### src/rtl/hvac_pkg.sv
// Shared constants and helpers for the climate-controller mode sequencer.
package hvac_pkg;

  typedef enum logic [1:0] {
    MODE_OFF       = 2'd0,
    MODE_AUTOMATIC = 2'd1,
    MODE_FAST_COOL = 2'd2,
    MODE_ECO       = 2'd3
  } hvac_mode_e;

  function automatic int clog2_min1(input int n);
    if (n <= 2) begin
      return 1;
    end else begin
      return $clog2(n);
    end
  endfunction

endpackage

### src/rtl/hvac_mode_sequencer_button_conditioner.sv
// Synchronises, debounces and edge-detects one raw button; also times long holds.
module button_conditioner
  import hvac_pkg::*;
#(
  parameter int DEBOUNCE_CYCLES = 16,
  parameter int HOLD_CYCLES     = 1000
) (
  input  logic clk,
  input  logic rst,
  input  logic btn,
  output logic level,
  output logic press,
  output logic held
);

  localparam int CNT_W = clog2_min1(DEBOUNCE_CYCLES + 1);
  localparam int TMR_W = clog2_min1(HOLD_CYCLES + 1);

  logic             sync1_q, sync2_q;
  logic             level_q, level_d;
  logic             level_dly_q;
  logic             press_q, press_d;
  logic             held_q, held_d;
  logic [CNT_W-1:0] cnt_q, cnt_d;
  logic [TMR_W-1:0] tmr_q, tmr_d;

  always_comb begin
    level_d = level_q;
    cnt_d   = cnt_q;
    if (sync2_q != level_q) begin
      if (cnt_q == CNT_W'(DEBOUNCE_CYCLES - 1)) begin
        level_d = ~level_q;
        cnt_d   = CNT_W'(0);
      end else begin
        cnt_d = cnt_q + CNT_W'(1);
      end
    end else begin
      cnt_d = CNT_W'(0);
    end

    // Hold timer saturates so the held pulse cannot repeat until release.
    if (!level_q) begin
      tmr_d = TMR_W'(0);
    end else if (tmr_q != TMR_W'(HOLD_CYCLES)) begin
      tmr_d = tmr_q + TMR_W'(1);
    end else begin
      tmr_d = tmr_q;
    end

    press_d = level_q & ~level_dly_q;
    // Registered one edge early so the pulse lands HOLD_CYCLES edges after the rise.
    held_d  = level_q && (tmr_q == TMR_W'(HOLD_CYCLES - 2));
  end

  always_ff @(posedge clk or negedge rst) begin
    if (!rst) begin
      sync1_q     <= 1'b0;
      sync2_q     <= 1'b0;
      level_q     <= 1'b0;
      level_dly_q <= 1'b0;
      press_q     <= 1'b0;
      held_q      <= 1'b0;
      cnt_q       <= CNT_W'(0);
      tmr_q       <= TMR_W'(0);
    end else begin
      sync1_q     <= btn;
      sync2_q     <= sync1_q;
      level_q     <= level_d;
      level_dly_q <= level_q;
      press_q     <= press_d;
      held_q      <= held_d;
      cnt_q       <= cnt_d;
      tmr_q       <= tmr_d;
    end
  end

  assign level = level_q;
  assign press = press_q;
  assign held  = held_q;

endmodule

### src/rtl/hvac_mode_sequencer.sv
// Steps the climate operating mode from debounced next/prev buttons, with lock and long-press force-OFF.
module hvac_mode_sequencer
  import hvac_pkg::*;
#(
  parameter int  NUM_MODES         = 4,
  parameter int  DEBOUNCE_CYCLES   = 16,
  parameter int  LONG_PRESS_CYCLES = 1000,
  parameter int  RESET_MODE        = 0,
  parameter int  WRAP              = 1,
  localparam int MODE_W            = clog2_min1(NUM_MODES)
) (
  input  logic              clk,
  input  logic              rst,
  input  logic              btn_next,
  input  logic              btn_prev,
  input  logic              lock,
  output logic [MODE_W-1:0] current_mode,
  output logic              mode_changed,
  output logic              long_press
);

  localparam logic [MODE_W-1:0] MODE_MAX = MODE_W'(NUM_MODES - 1);
  localparam logic [MODE_W-1:0] MODE_MIN = MODE_W'(MODE_OFF);

  logic              next_press, prev_press, next_held;
  logic [MODE_W-1:0] mode_q, mode_d;
  logic              mode_changed_q, long_press_q;

  button_conditioner #(
    .DEBOUNCE_CYCLES(DEBOUNCE_CYCLES),
    .HOLD_CYCLES    (LONG_PRESS_CYCLES)
  ) u_next (
    .clk  (clk),
    .rst  (rst),
    .btn  (btn_next),
    .level(),
    .press(next_press),
    .held (next_held)
  );

  button_conditioner #(
    .DEBOUNCE_CYCLES(DEBOUNCE_CYCLES),
    .HOLD_CYCLES    (LONG_PRESS_CYCLES)
  ) u_prev (
    .clk  (clk),
    .rst  (rst),
    .btn  (btn_prev),
    .level(),
    .press(prev_press),
    .held ()
  );

  // Force-OFF overrides lock and any step; simultaneous next+prev cancel out.
  always_comb begin
    mode_d = mode_q;
    if (next_held) begin
      mode_d = MODE_MIN;
    end else if (!lock && next_press && !prev_press) begin
      if (mode_q == MODE_MAX) begin
        mode_d = (WRAP != 0) ? MODE_MIN : mode_q;
      end else begin
        mode_d = mode_q + MODE_W'(1);
      end
    end else if (!lock && prev_press && !next_press) begin
      if (mode_q == MODE_MIN) begin
        mode_d = (WRAP != 0) ? MODE_MAX : mode_q;
      end else begin
        mode_d = mode_q - MODE_W'(1);
      end
    end else begin
      mode_d = mode_q;
    end
  end

  always_ff @(posedge clk or negedge rst) begin
    if (!rst) begin
      mode_q         <= MODE_W'(RESET_MODE);
      mode_changed_q <= 1'b0;
      long_press_q   <= 1'b0;
    end else begin
      mode_q         <= mode_d;
      mode_changed_q <= (mode_d != mode_q);
      long_press_q   <= next_held;
    end
  end

  assign current_mode = mode_q;
  assign mode_changed = mode_changed_q;
  assign long_press   = long_press_q;

endmodule

### config.mk
export PLATFORM = asap7
export DESIGN_NAME = hvac_mode_sequencer
export DESIGN_NICKNAME = d
export VERILOG_FILES = /design/src/rtl/hvac_pkg.sv /design/src/rtl/hvac_mode_sequencer_button_conditioner.sv /design/src/rtl/hvac_mode_sequencer.sv
export SDC_FILE = /design/constraint.sdc
export NUM_CORES = 1
export LEC_CHECK = 0
export BUFFER_PORTS_ARGS = -buffer_cell BUFx2_ASAP7_75t_R
export CORE_ASPECT_RATIO = 1.75
export CORE_UTILIZATION = 62
export CORNER = WC
export CTS_BUF_LIST = BUFx4_ASAP7_75t_R
export CTS_CLUSTER_DIAMETER = 20
export CTS_CLUSTER_SIZE = 16
export DETAILED_ROUTE_END_ITERATION = 8
export PLACE_DENSITY = 0.83
export SLEW_MARGIN = 20
export SYNTH_ARGS = -nofsm -noshare
export SYNTH_HDL_FRONTEND = slang
export SYNTH_SLANG_ARGS = --single-unit
### constraint.sdc
# times in ps, capacitances in fF
create_clock -name clk -period 510 [get_ports clk]
set_input_delay 102 -clock clk [delete_from_list [all_inputs] [get_ports clk]]
set_output_delay 102 -clock clk [all_outputs]
set_load 1 [all_outputs]
* Word-level counts from Yosys, hierarchy flattened
Cells that the tools add are included.
** Storage, ports and cells
- Flip-flop bits (word level) :: 35
- Input bits :: 5
- Output and inout port bits :: 4
- Word-level logic and storage cells :: 59
** Operators by class
- Add/sub/neg operators :: 5
- Equal/unequal tests :: 9
- Multiplexer cells :: 11
- Bitwise logic cells :: 6
- Reduce and logical (&&, ||, !) cells :: 11
** Operators by type and width (number)
- $mux 10 :: 2
- $mux 5 :: 4
- $add 10x1->10 const B :: 1
- $add 5x1->5 const B :: 2
- $eq 10x10->1 const B :: 1
- $eq 5x4->1 const B :: 2
- $mux 2 :: 5
- $ne 10x10->1 const B :: 1
- $logic_and 1x1->1 :: 5
- $not 1->1 :: 4
- $reduce_and 2->1 :: 2
- $logic_not 1->1 :: 3
- $add 2x1->2 const B :: 1
- $and 1x1->1 :: 2
- $eq 2x2->1 const B :: 1
- $logic_not 2->1 :: 1
- $ne 1x1->1 :: 2
- $ne 2x2->1 :: 1
- $ne 2x2->1 const B :: 1
- $sub 2x1->2 const B :: 1

* Longest topological paths before layout
Gate-level depths: netlist of run 1.
- Word-level depth :: 7
- Depth in mapped cells :: 4
- Gate-level depth less buffers :: 4

* Cells and area by module
From an unflattened synthesis of run 1, not the netlist that was laid out.
** Second synthesis, totals
- Cells, all modules :: 193
- Area, all modules :: 31.682 um^2
** By module, submodules not included
- button_conditioner :: instances 2, cells each 85, area each 14.245 um^2, sequential area each 7.961 um^2
- hvac_mode_sequencer :: instances 1, cells each 23, area each 3.193 um^2, sequential area each 1.516 um^2

* Worst setup path before layout of run 1
Ideal clock, no wire load.
- Kind :: reg2reg
- Start point :: register u_next.tmr_q[1]
- End point :: register u_next.tmr_q[9]
- Setup time :: 33.3 ps
- Arrival :: 374.8 ps
- Required time :: 476.7 ps
- Slack :: 101.9 ps
- Cell stages (with the launch flop) :: 5
- Buffers on the path :: 0
- Period minus slack after synthesis :: 408.1 ps
- Cells stage by stage :: DFFASRHQNx1 OR5x1 OR5x1 XOR2x2 AND2x4
** On the way
- Word-level cells in the longest chain between the ends :: 3
- Elaborated cells between the ends (all ways) :: 5
- Classes of those cells :: 1 x add/sub; 2 x eq/ne; 2 x mux
** RTL lines
- from (decl) :: RTL line hvac_mode_sequencer_button_conditioner.sv:25 : logic [TMR_W-1:0] tmr_q, tmr_d;
- from (signal assigned) :: RTL line hvac_mode_sequencer_button_conditioner.sv:73 : tmr_q <= tmr_d;
- $add 10x1->10 :: RTL line hvac_mode_sequencer_button_conditioner.sv:45 : tmr_d = tmr_q + TMR_W'(1);
- $mux 10 :: RTL line hvac_mode_sequencer_button_conditioner.sv:44 : end else if (tmr_q != TMR_W'(HOLD_CYCLES)) begin
- $mux 10 :: RTL line hvac_mode_sequencer_button_conditioner.sv:42 : if (!level_q) begin
Parallel ways exist; a longest one is shown, timed or not. The select of a mux whose other input is x is not followed.
A chain may end at the register's enable or synchronous reset.

* Final worst setup path of run 1
Same ends and word-level chain as after synthesis.

==> flow_summary.json, run 1 <==
{
  "outcome": "completed",
  "clock.fmax_mhz": 2320,
  "holdWs_ps": 21.4,
  "synthCells": 127,
  "finClkSkew_ps": 5.18,
  "hold_viol_final": 0,
  "fin_crit_sh": 0.843,
  "max_cap_viol_count": 0,
  "grt_pass1_vias": 1199,
  "r2r_slack_ps": 80,
  "r2r_cells": 4,
  "synth_area_leaders": "DFFASRHQNx1 (61%), AND3x1 (5.6%), XOR2x2 (4.4%)",
  "fin_area_um2": 26.0,
  "synth_area_um2": 21.8,
  "critPathRequiredTime_ps": 560,
  "wl_per_cell_um": 1.30,
  "grt_max_degree": 36,
  "timing.setup.tns_ps": 0,
  "p_per_area_nw_per_um2": 3160,
  "wl_um": 300,
  "cpPeakStageDelay_ps": 126,
  "min_to": "u_prev.sync1_q$_DFF_PN0_",
  "drt-vias-per-instance": 5.39,
  "syn_area_per_cell_um2": 0.171,
  "worstSetupStartpointType": "flop",
  "critPathCaptureType": "flop",
  "hpwlAfterDp_um": 228,
  "min_period_ps": 430,
  "grt_pass1_wl_um": 522,
  "drtPass1Iterations": 3,
  "die_x_um": 6.48,
  "grt_remaining_overflow": 0,
  "final_util": 0.777,
  "synth-async-reset-ratio": 1.00,
  "hp-class": "in -> reg",
  "post-synth-top-count-cell": "DFFASRHQNx1",
  "dieArea_um2": 63.7,
  "clk_pin_slew_ps": 30,
  "post-cts-setup-buffer-count": 0,
  "ys.flop_type": "DFFASRHQNx1",
  "power.leakage_nw": 222,
  "ys_ff_latch": 35,
  "ant_nets": 0,
  "synth.largest_area_cell": "DFFASRHQNx1",
  "synthTopCellsByCount": "DFFASRHQNx1 (35), INVx1 (16), AND3x1 (14)",
  "placementRows": 28,
  "slowest_stage": "DFFASRHQNx1",
  "worstHoldStart": "btn_prev",
  "cts_buffer_depth": 2,
  "root_buffer": "BUFx4",
  "die_h_um": 9.84,
  "slew_violations": 0,
  "yosysTopAreaCellShare": 0.610,
  "finalSetupViolCount": 0,
  "cts_hold_buf": 0,
  "dpl-instance-area_um2": 25.4,
  "ys_types": 20,
  "synth-seq-area-share": 0.610,
  "ir_drop_v": 0.00121,
  "cp_common_cell": "OR5x1",
  "slew_headroom": 0.283,
  "drive_gt1_frac": 0.211,
  "drt_first_iter_violations": 19,
  "syn_to_final_growth_pct": 19.6,
  "io_buffers": 8,
  "timing.rr.end": "u_next.tmr_q[9]$_DFFE_PN0P_",
  "yosys_warnings": 1,
  "rsz0062_at_grt": "no",
  "cp.arrival_ps": 480,
  "htree_levels": 2,
  "rr_startpoint": "u_next.tmr_q[1]$_DFFE_PN0P_",
  "cts-buffers-inserted": 5,
  "path_cells": "OR5x1 -> OR5x1 -> XOR2x2 -> AND2x4",
  "diodes": 0,
  "fin_total_pwr_w": 0.0000822,
  "nets": 180,
  "tritoncts": "built",
  "place_congestion": 0.507,
  "worstSetupPathType": "reg -> reg",
  "io_pins": 9,
  "hold_path_depth": 1,
  "cp_max_fo": 6,
  "grt_use_total": 0.0633,
  "coreArea_um2": 33.5,
  "ctsResizeCount": 0,
  "clock_latency_ps": 78,
  "tightest_slew_ps": 230,
  "drc": 0,
  "vias": 1245,
  "cts.sinks": 35,
  "initial_core_util": 0.650
}
==> report_power, final <==
group          internal, W  leakage [nW]  switching, W
registers        0.0000398          67.9    0.00000159
logic           0.00000282           144    0.00000408
clock network    0.0000146          9.67     0.0000190
total            0.0000573           222     0.0000246
==> sequential cells by signal, summed over array words and instances, names as in the netlist, 2 cells and up <==
signal,flops
current_mode,2
u_next.cnt_q,5
u_next.tmr_q,10
u_prev.cnt_q,5
==> layout by cell type, fill, tap and decap left out <==
master       count
AND2x2          10
AND2x4           1
AND3x1          14
AO21x1           2
AOI211x1         2
AOI21x1          2
BUFx2            8
BUFx4            5
DFFASRHQNx1     35
INVx1           16
INVx2            2
NAND2x1          7
NOR2x1           7
OA21x2           1
OAI21x1          4
OR2x2            1
OR3x1            7
OR4x1            5
OR5x1            2
TIEHIx1         35
XNOR2x2          3
XOR2x2           6
==> cell type report <==
cell class,count,area (um^2)
Clock buffer,5,0.510
Clock inverter,2,0.117
Fill cell,164,7.45
Inverter,16,0.700
Multi-Input combinational cell,74,7.68
Sequential cell,35,13.3
Tap cell,56,1.63
Tie cell,35,1.53
Timing Repair Buffer,8,0.583
==> routing by layer <==
metal  wire [um]  share of wire  vias up  global-route usage
M7             0              0        -                   0
M6             0              0        0                   0
M5             8          0.027        0              0.0282
M4            24          0.080        9              0.0225
M3           179           0.60       57               0.143
M2            88           0.29      707               0.113
M1             -              -      472                   -
==> through the flow <==
stage,setup slack (ps),cells
2_1_floorplan,102,161
3_3_place_gp,94.7,224
3_5_place_dp,83.6,224
4_1_cts,81.1,231
5_1_grt,74.5,231
6_report,79.8,231
==> how the worst max path moves through the flow <==
| stage | startpoint | endpoint | slack, ps |
|---|---|---|---|
| 3_3_place_gp | u_next.tmr_q[1]$_DFFE_PN0P_ | u_next.tmr_q[9]$_DFFE_PN0P_ | 95 |
| 2_1_floorplan | u_next.tmr_q[1]$_DFFE_PN0P_ | u_next.tmr_q[9]$_DFFE_PN0P_ | 102 |
| 3_5_place_dp | u_next.tmr_q[1]$_DFFE_PN0P_ | u_next.tmr_q[9]$_DFFE_PN0P_ | 84 |
| 4_1_cts | u_next.tmr_q[1]$_DFFE_PN0P_ | u_next.tmr_q[9]$_DFFE_PN0P_ | 81 |
| 5_1_grt | u_next.tmr_q[1]$_DFFE_PN0P_ | u_next.tmr_q[9]$_DFFE_PN0P_ | 74 |
| 6_report | u_next.tmr_q[1]$_DFFE_PN0P_ | u_next.tmr_q[9]$_DFFE_PN0P_ | 80 |
==> cells by family (layout without fill, tap and decap cells) <==
| kind of cell | count (synthesis) | count (layout) | synth area share |
|---|---|---|---|
| AO/OA/AOI/OAI | 11 | 11 | 0.0610 |
| flip-flops | 35 | 35 | 0.610 |
| other | 1 | 35 | 0.00201 |
| AND/OR/NAND/NOR | 54 | 54 | 0.226 |
| XOR/XNOR | 9 | 9 | 0.0663 |
| buffers and inverters | 17 | 31 | 0.0355 |
==> worst max-delay path, delay by kind of cell, from the launching register on <==
family	cells	cell delay (ps)
xor gates and xnor gates	1	58
and+or+nand+nor	3	218
DFF	1	126
No activity file was read; power rests on OpenSTA's default activity.
==> run 2, diff against run 1 <==
Settings changed: CORE_UTILIZATION 62 to 56, PLACE_DENSITY 0.83 to 0.79.
Clock period 510 ps to 378 ps, I/O delays scaled along.
==> flow_summary.json, run 2 (synthesis results as in run 1) <==
{
  "wl_um": 300,
  "cts.sinks": 35,
  "cp.arrival_ps": 421,
  "worstSetupPathType": "reg -> reg",
  "fin_crit_sh": 0.983,
  "grt_remaining_overflow": 0,
  "root_buffer": "BUFx4",
  "outcome": "completed",
  "drc": 0,
  "grt_pass1_vias": 1223,
  "instances_no_fill": 244,
  "grt_max_degree": 36,
  "finClkSkew_ps": 4.94,
  "critPathCaptureType": "flop",
  "cts-buffers-inserted": 5,
  "placed_cells": 234,
  "power.leakage_nw": 237,
  "clock.fmax_mhz": 2690,
  "drt-vias-per-instance": 5.04,
  "min_period_ps": 372,
  "hpwlAfterDp_um": 226,
  "drive_gt1_frac": 0.250,
  "top_register": "u_next.tmr_q",
  "reg_top3": "u_next.tmr_q x10, u_next.cnt_q x5, u_prev.cnt_q x5",
  "max_cap_viol_count": 0,
  "holdWs_ps": 21.9,
  "routed-wl-m4_um": 27,
  "initial_core_util": 0.579,
  "cts_buffer_depth": 2,
  "placementRows": 30,
  "die_x_um": 6.71,
  "clock_latency_ps": 77,
  "dieArea_um2": 68.8,
  "drt_first_iter_violations": 21,
  "drtPass1Iterations": 2,
  "place_congestion": 0.503,
  "worstSetupStartpointType": "flop",
  "finalSetupViolCount": 0,
  "fill_cells": 193,
  "hold_viol_final": 0,
  "multi_input_area_um2": 7.68,
  "tightest_slew_ps": 230,
  "layout_common_cells": "DFFASRHQNx1 (35), TIEHIx1 (35), INVx1 (16), BUFx2 (16), AND3x1 (14)",
  "ant_nets": 0,
  "critPathRequiredTime_ps": 427,
  "seq_area_um2": 13.3,
  "hp-class": "in -> reg",
  "rsz0062_at_grt": "no",
  "nets": 189,
  "drt-m2-wl_um": 91,
  "slew_headroom": 0.282,
  "coreArea_um2": 37.6,
  "wl_m3_um": 175,
  "wl_per_cell_um": 1.23,
  "cp_max_fo": 2,
  "grt_use_total": 0.0597,
  "clk_pin_slew_ps": 31,
  "syn_to_final_growth_pct": 23.4,
  "htree_levels": 2,
  "grt_pass1_wl_um": 508,
  "io_pins": 9,
  "diodes": 0,
  "largest_reg_flops": 10,
  "io_buffers": 8,
  "p_per_area_nw_per_um2": 4260,
  "die_h_um": 10.2,
  "tritoncts": "built",
  "slew_violations": 0,
  "ir_drop_v": 0.00241,
  "vias": 1229
}
[run 2: cell count changes in the layout (fill, tap and decap cells not counted)]
| cell | change |
|---|---|
| BUFx2 | +8 |
| BUFx3 | +1 |
| BUFx4 | +1 |
| INVx2 | -2 |
| INVx3 | +1 |
[run 2: final timing paths]
kind | startpoint | slack [ps] | cells past startpoint | end
hold reg to reg | u_prev.sync1_q$_DFF_PN0_ | 67 | 1 | u_prev.sync2_q$_DFF_PN0_
max in group asynchronous | rst | 288 | 1 | u_prev.cnt_q[0]$_DFF_PN0_
hold / removal | btn_next | 22 | 2 | u_next.sync1_q$_DFF_PN0_
setup / recovery | u_next.tmr_q[0]$_DFFE_PN0P_ | 6 | 4 | u_next.tmr_q[9]$_DFFE_PN0P_
setup reg to reg | u_next.tmr_q[0]$_DFFE_PN0P_ | 6 | 4 | u_next.tmr_q[9]$_DFFE_PN0P_
min in group asynchronous | rst | 38 | 1 | u_next.tmr_q[8]$_DFFE_PN0P_
[run 2: repair_timing]
action,4_1_cts,5_1_grt
setup endpoints to repair,0,1
gates resized for setup,0,1
hold buffers,2,0
setup buffers,0,1
endpoints found under the hold margin,2,0
[run 2: worst max-delay path: stages, from the launching register on]
cell and delay (ps):
DFFASRHQNx1 95, OR5x1 83, OR5x1 83, XOR2x2 57, AND2x4 26
[run 2: cell type report]
| cell class | count | area share |
|---|---|---|
| clock buffer | 6 | 0.0228 |
| clock inverter | 1 | 0.00271 |
| inverter | 16 | 0.0260 |
| multi-input combinational | 74 | 0.286 |
| sequential | 35 | 0.494 |
| tap | 60 | 0.0651 |
| tie | 35 | 0.0570 |
| timing repair buffer | 17 | 0.0467 |
[run 2: report_power, final]
| part | internal [W] | switching (W) |
|---|---|---|
| combinational | 0.00000402 | 0.00000551 |
| sequential | 0.0000537 | 0.00000216 |
| clock | 0.0000232 | 0.0000255 |
| total | 0.0000809 | 0.0000332 |
[run 2: metrics by stage]
| stage | setup WS [ps] | TNS, ps | power [W] | instance area (um^2) | utilization |
|---|---|---|---|---|---|
| after detailed placement | 5.40 | 0 | 0.0000667 | 26.0 | 0.690 |
| after floorplan | -30.1 | -30.1 | 0.0000636 | 23.3 | - |
| after global placement | 14.2 | 0 | 0.0000664 | 26.0 | 0.690 |
| final | 6.32 | 0 | 0.000114 | 26.9 | 0.714 |
| after global routing | 0.620 | 0 | 0.000119 | 26.9 | 0.714 |
| after CTS | 3.94 | 0 | 0.000115 | 26.8 | 0.712 |
[run 2: metal layers]
layer,vias to the layer above,track usage,part of all wire
M3,54,0.132,0.58
M2,679,0.112,0.30
M7,-,0,0
M6,0,0,0
M4,6,0.0242,0.090
M1,490,-,-
M5,0,0.0224,0.020
==> run 3, diff against run 2 <==
Settings changed: CORE_UTILIZATION 56 to 54, CTS_BUF_LIST BUFx4_ASAP7_75t_R to BUFx4_ASAP7_75t_R BUFx8_ASAP7_75t_R BUFx16f_ASAP7_75t_R, CTS_CLUSTER_SIZE 16 to 14, PLACE_DENSITY 0.79 to 0.77, TNS_END_PERCENT from default to 10.
==> flow_summary.json, run 3 (synthesis results as in run 1) <==
{
  "timing.rr.end": "u_next.tmr_q[8]$_DFFE_PN0P_",
  "finClkSkew_ps": 5.08,
  "fill_cells": 191,
  "sequentialPowerShare": 0.476,
  "die_h_um": 10.4,
  "die_x_um": 6.80,
  "placementRows": 30,
  "worstHoldStart": "btn_prev",
  "initial_core_util": 0.566,
  "slew_violations": 0,
  "clock_latency_ps": 78,
  "wl_um": 298,
  "tightest_slew_ps": 226,
  "dpl-instance-area_um2": 26.0,
  "r2r_cells": 5,
  "hp-class": "in -> reg",
  "drtPass1Iterations": 3,
  "fin_crit_sh": 0.989,
  "root_buffer": "BUFx4",
  "min_to": "u_prev.sync1_q$_DFF_PN0_",
  "tritoncts": "built",
  "ant_nets": 0,
  "ir_drop_v": 0.00205,
  "io_pins": 9,
  "worstSetupPathType": "reg -> reg",
  "slew_headroom": 0.295,
  "power.leakage_nw": 239,
  "hold_path_depth": 2,
  "vias": 1281,
  "drive_gt1_frac": 0.254,
  "pwr-share-clk": 0.442,
  "grt_use_total": 0.0583,
  "pre_cts_ws_ps": -0.779,
  "cts-buffers-inserted": 5,
  "grt_max_degree": 36,
  "top_register": "u_next.tmr_q",
  "layout_common_cells": "DFFASRHQNx1 (35), TIEHIx1 (35), INVx1 (16)",
  "place_congestion": 0.507,
  "syn_to_final_growth_pct": 23.9,
  "critPathRequiredTime_ps": 428,
  "max_cap_viol_count": 0,
  "hold_viol_final": 0,
  "drt_first_iter_violations": 29,
  "fin_area_um2": 27.0,
  "worstSetupStartpointType": "flop",
  "rr_startpoint": "u_next.tmr_q[1]$_DFFE_PN0P_",
  "coreArea_um2": 38.5,
  "clk_pin_slew_ps": 29,
  "pwr-share-comb": 0.082,
  "diodes": 0,
  "power_switching_w": 0.0000333,
  "rsz0062_at_grt": "yes",
  "drt-vias-per-instance": 5.23,
  "reg_top3": "u_next.tmr_q x10, u_next.cnt_q x5, u_prev.cnt_q x5",
  "drc": 0,
  "final_util": 0.701,
  "io_buffers": 8,
  "cts_buffer_depth": 2,
  "p_per_area_nw_per_um2": 4370,
  "outcome": "completed",
  "swShare": 0.283,
  "htree_levels": 2,
  "cp.arrival_ps": 423,
  "nets": 189,
  "critPathCaptureType": "flop",
  "r2r_slack_ps": 4,
  "grt_remaining_overflow": 0,
  "grt_pass1_vias": 1267,
  "timing.setup.tns_ps": 0,
  "largest_reg_flops": 10,
  "cts.sinks": 35,
  "hpwlAfterDp_um": 227,
  "wl_per_cell_um": 1.22,
  "power.internal_w": 0.0000842,
  "grt_pass1_wl_um": 513,
  "cp_max_fo": 4,
  "finalSetupViolCount": 0,
  "dieArea_um2": 70.7,
  "setup_ws_ps": 4.12,
  "min_period_ps": 374,
  "clock.fmax_mhz": 2670
}
[run 3: timing repair]
item / in CTS / in global routing
setup buffers: 0 / 1
pin swaps: 0 / 4
endpoints found under the setup margin: 1 / 2
endpoints found under the hold margin: 2 / 0
resized for setup: 1 / 0
hold buffers: 2 / 0
[run 3: worst max path at each step]
| stage | from | to | slack, ps | cells past startpoint |
|---|---|---|---|---|
| 2_1_floorplan | u_next.tmr_q[1]$_DFFE_PN0P_ | u_next.tmr_q[9]$_DFFE_PN0P_ | -30 | 4 |
| 3_3_place_gp | u_next.tmr_q[0]$_DFFE_PN0P_ | u_next.tmr_q[8]$_DFFE_PN0P_ | 12 | 5 |
| 3_5_place_dp | u_next.tmr_q[0]$_DFFE_PN0P_ | u_next.tmr_q[8]$_DFFE_PN0P_ | -0.8 | 5 |
| 4_1_cts | u_next.tmr_q[0]$_DFFE_PN0P_ | u_next.tmr_q[8]$_DFFE_PN0P_ | 3 | 5 |
| 5_1_grt | u_next.tmr_q[1]$_DFFE_PN0P_ | u_next.tmr_q[9]$_DFFE_PN0P_ | -1 | 4 |
| 6_report | u_next.tmr_q[1]$_DFFE_PN0P_ | u_next.tmr_q[8]$_DFFE_PN0P_ | 4 | 5 |
[run 3: per-stage QoR]
step,cells,power (W),hold WS [ps]
after floorplan,161,0.0000636,47.4
after global placement,234,0.0000663,67.8
after detailed placement,234,0.0000667,69.5
after CTS,244,0.000119,20.9
after global routing,245,0.000122,17.4
final,245,0.000118,22.4
[run 3: power by group through the flow]
stage	logic, W	clock network (W)	registers, W
global route	0.0000103	0.0000554	0.0000562
finish	0.00000965	0.0000521	0.0000560
detailed placement	0.00000933	0	0.0000574
CTS	0.00000963	0.0000530	0.0000560
global placement	0.00000912	0	0.0000572
floorplan	0.00000652	0	0.0000571
[run 3: cell type report]
type | instances | area, um^2 | share of cell area
Multi-Input combinational cell | 74 | 7.68 | 0.285
Timing Repair Buffer | 17 | 1.27 | 0.0470
Inverter | 16 | 0.700 | 0.0259
Clock buffer | 7 | 0.714 | 0.0265
Sequential cell | 35 | 13.3 | 0.492
Clock inverter | 1 | 0.0583 | 0.00216
Tie cell | 35 | 1.53 | 0.0568
Tap cell | 60 | 1.75 | 0.0649
[run 3: metal layers]
| layer | share of wire | global-route usage | up-vias | routed length [um] |
|---|---|---|---|---|
| M1 | - | - | 491 | - |
| M2 | 0.32 | 0.106 | 728 | 95 |
| M3 | 0.57 | 0.124 | 52 | 170 |
| M4 | 0.074 | 0.0256 | 10 | 22 |
| M5 | 0.034 | 0.0282 | 0 | 10 |
| M6 | 0 | 0 | 0 | 0 |
| M7 | 0 | 0 | - | 0 |
[run 3: critical path, cell delays in order, from the launching register on]
cell	delay, ps
DFFASRHQNx1	99
OR5x1	83
BUFx3	37
OR4x1	64
NAND2x1	23
AND3x1	41
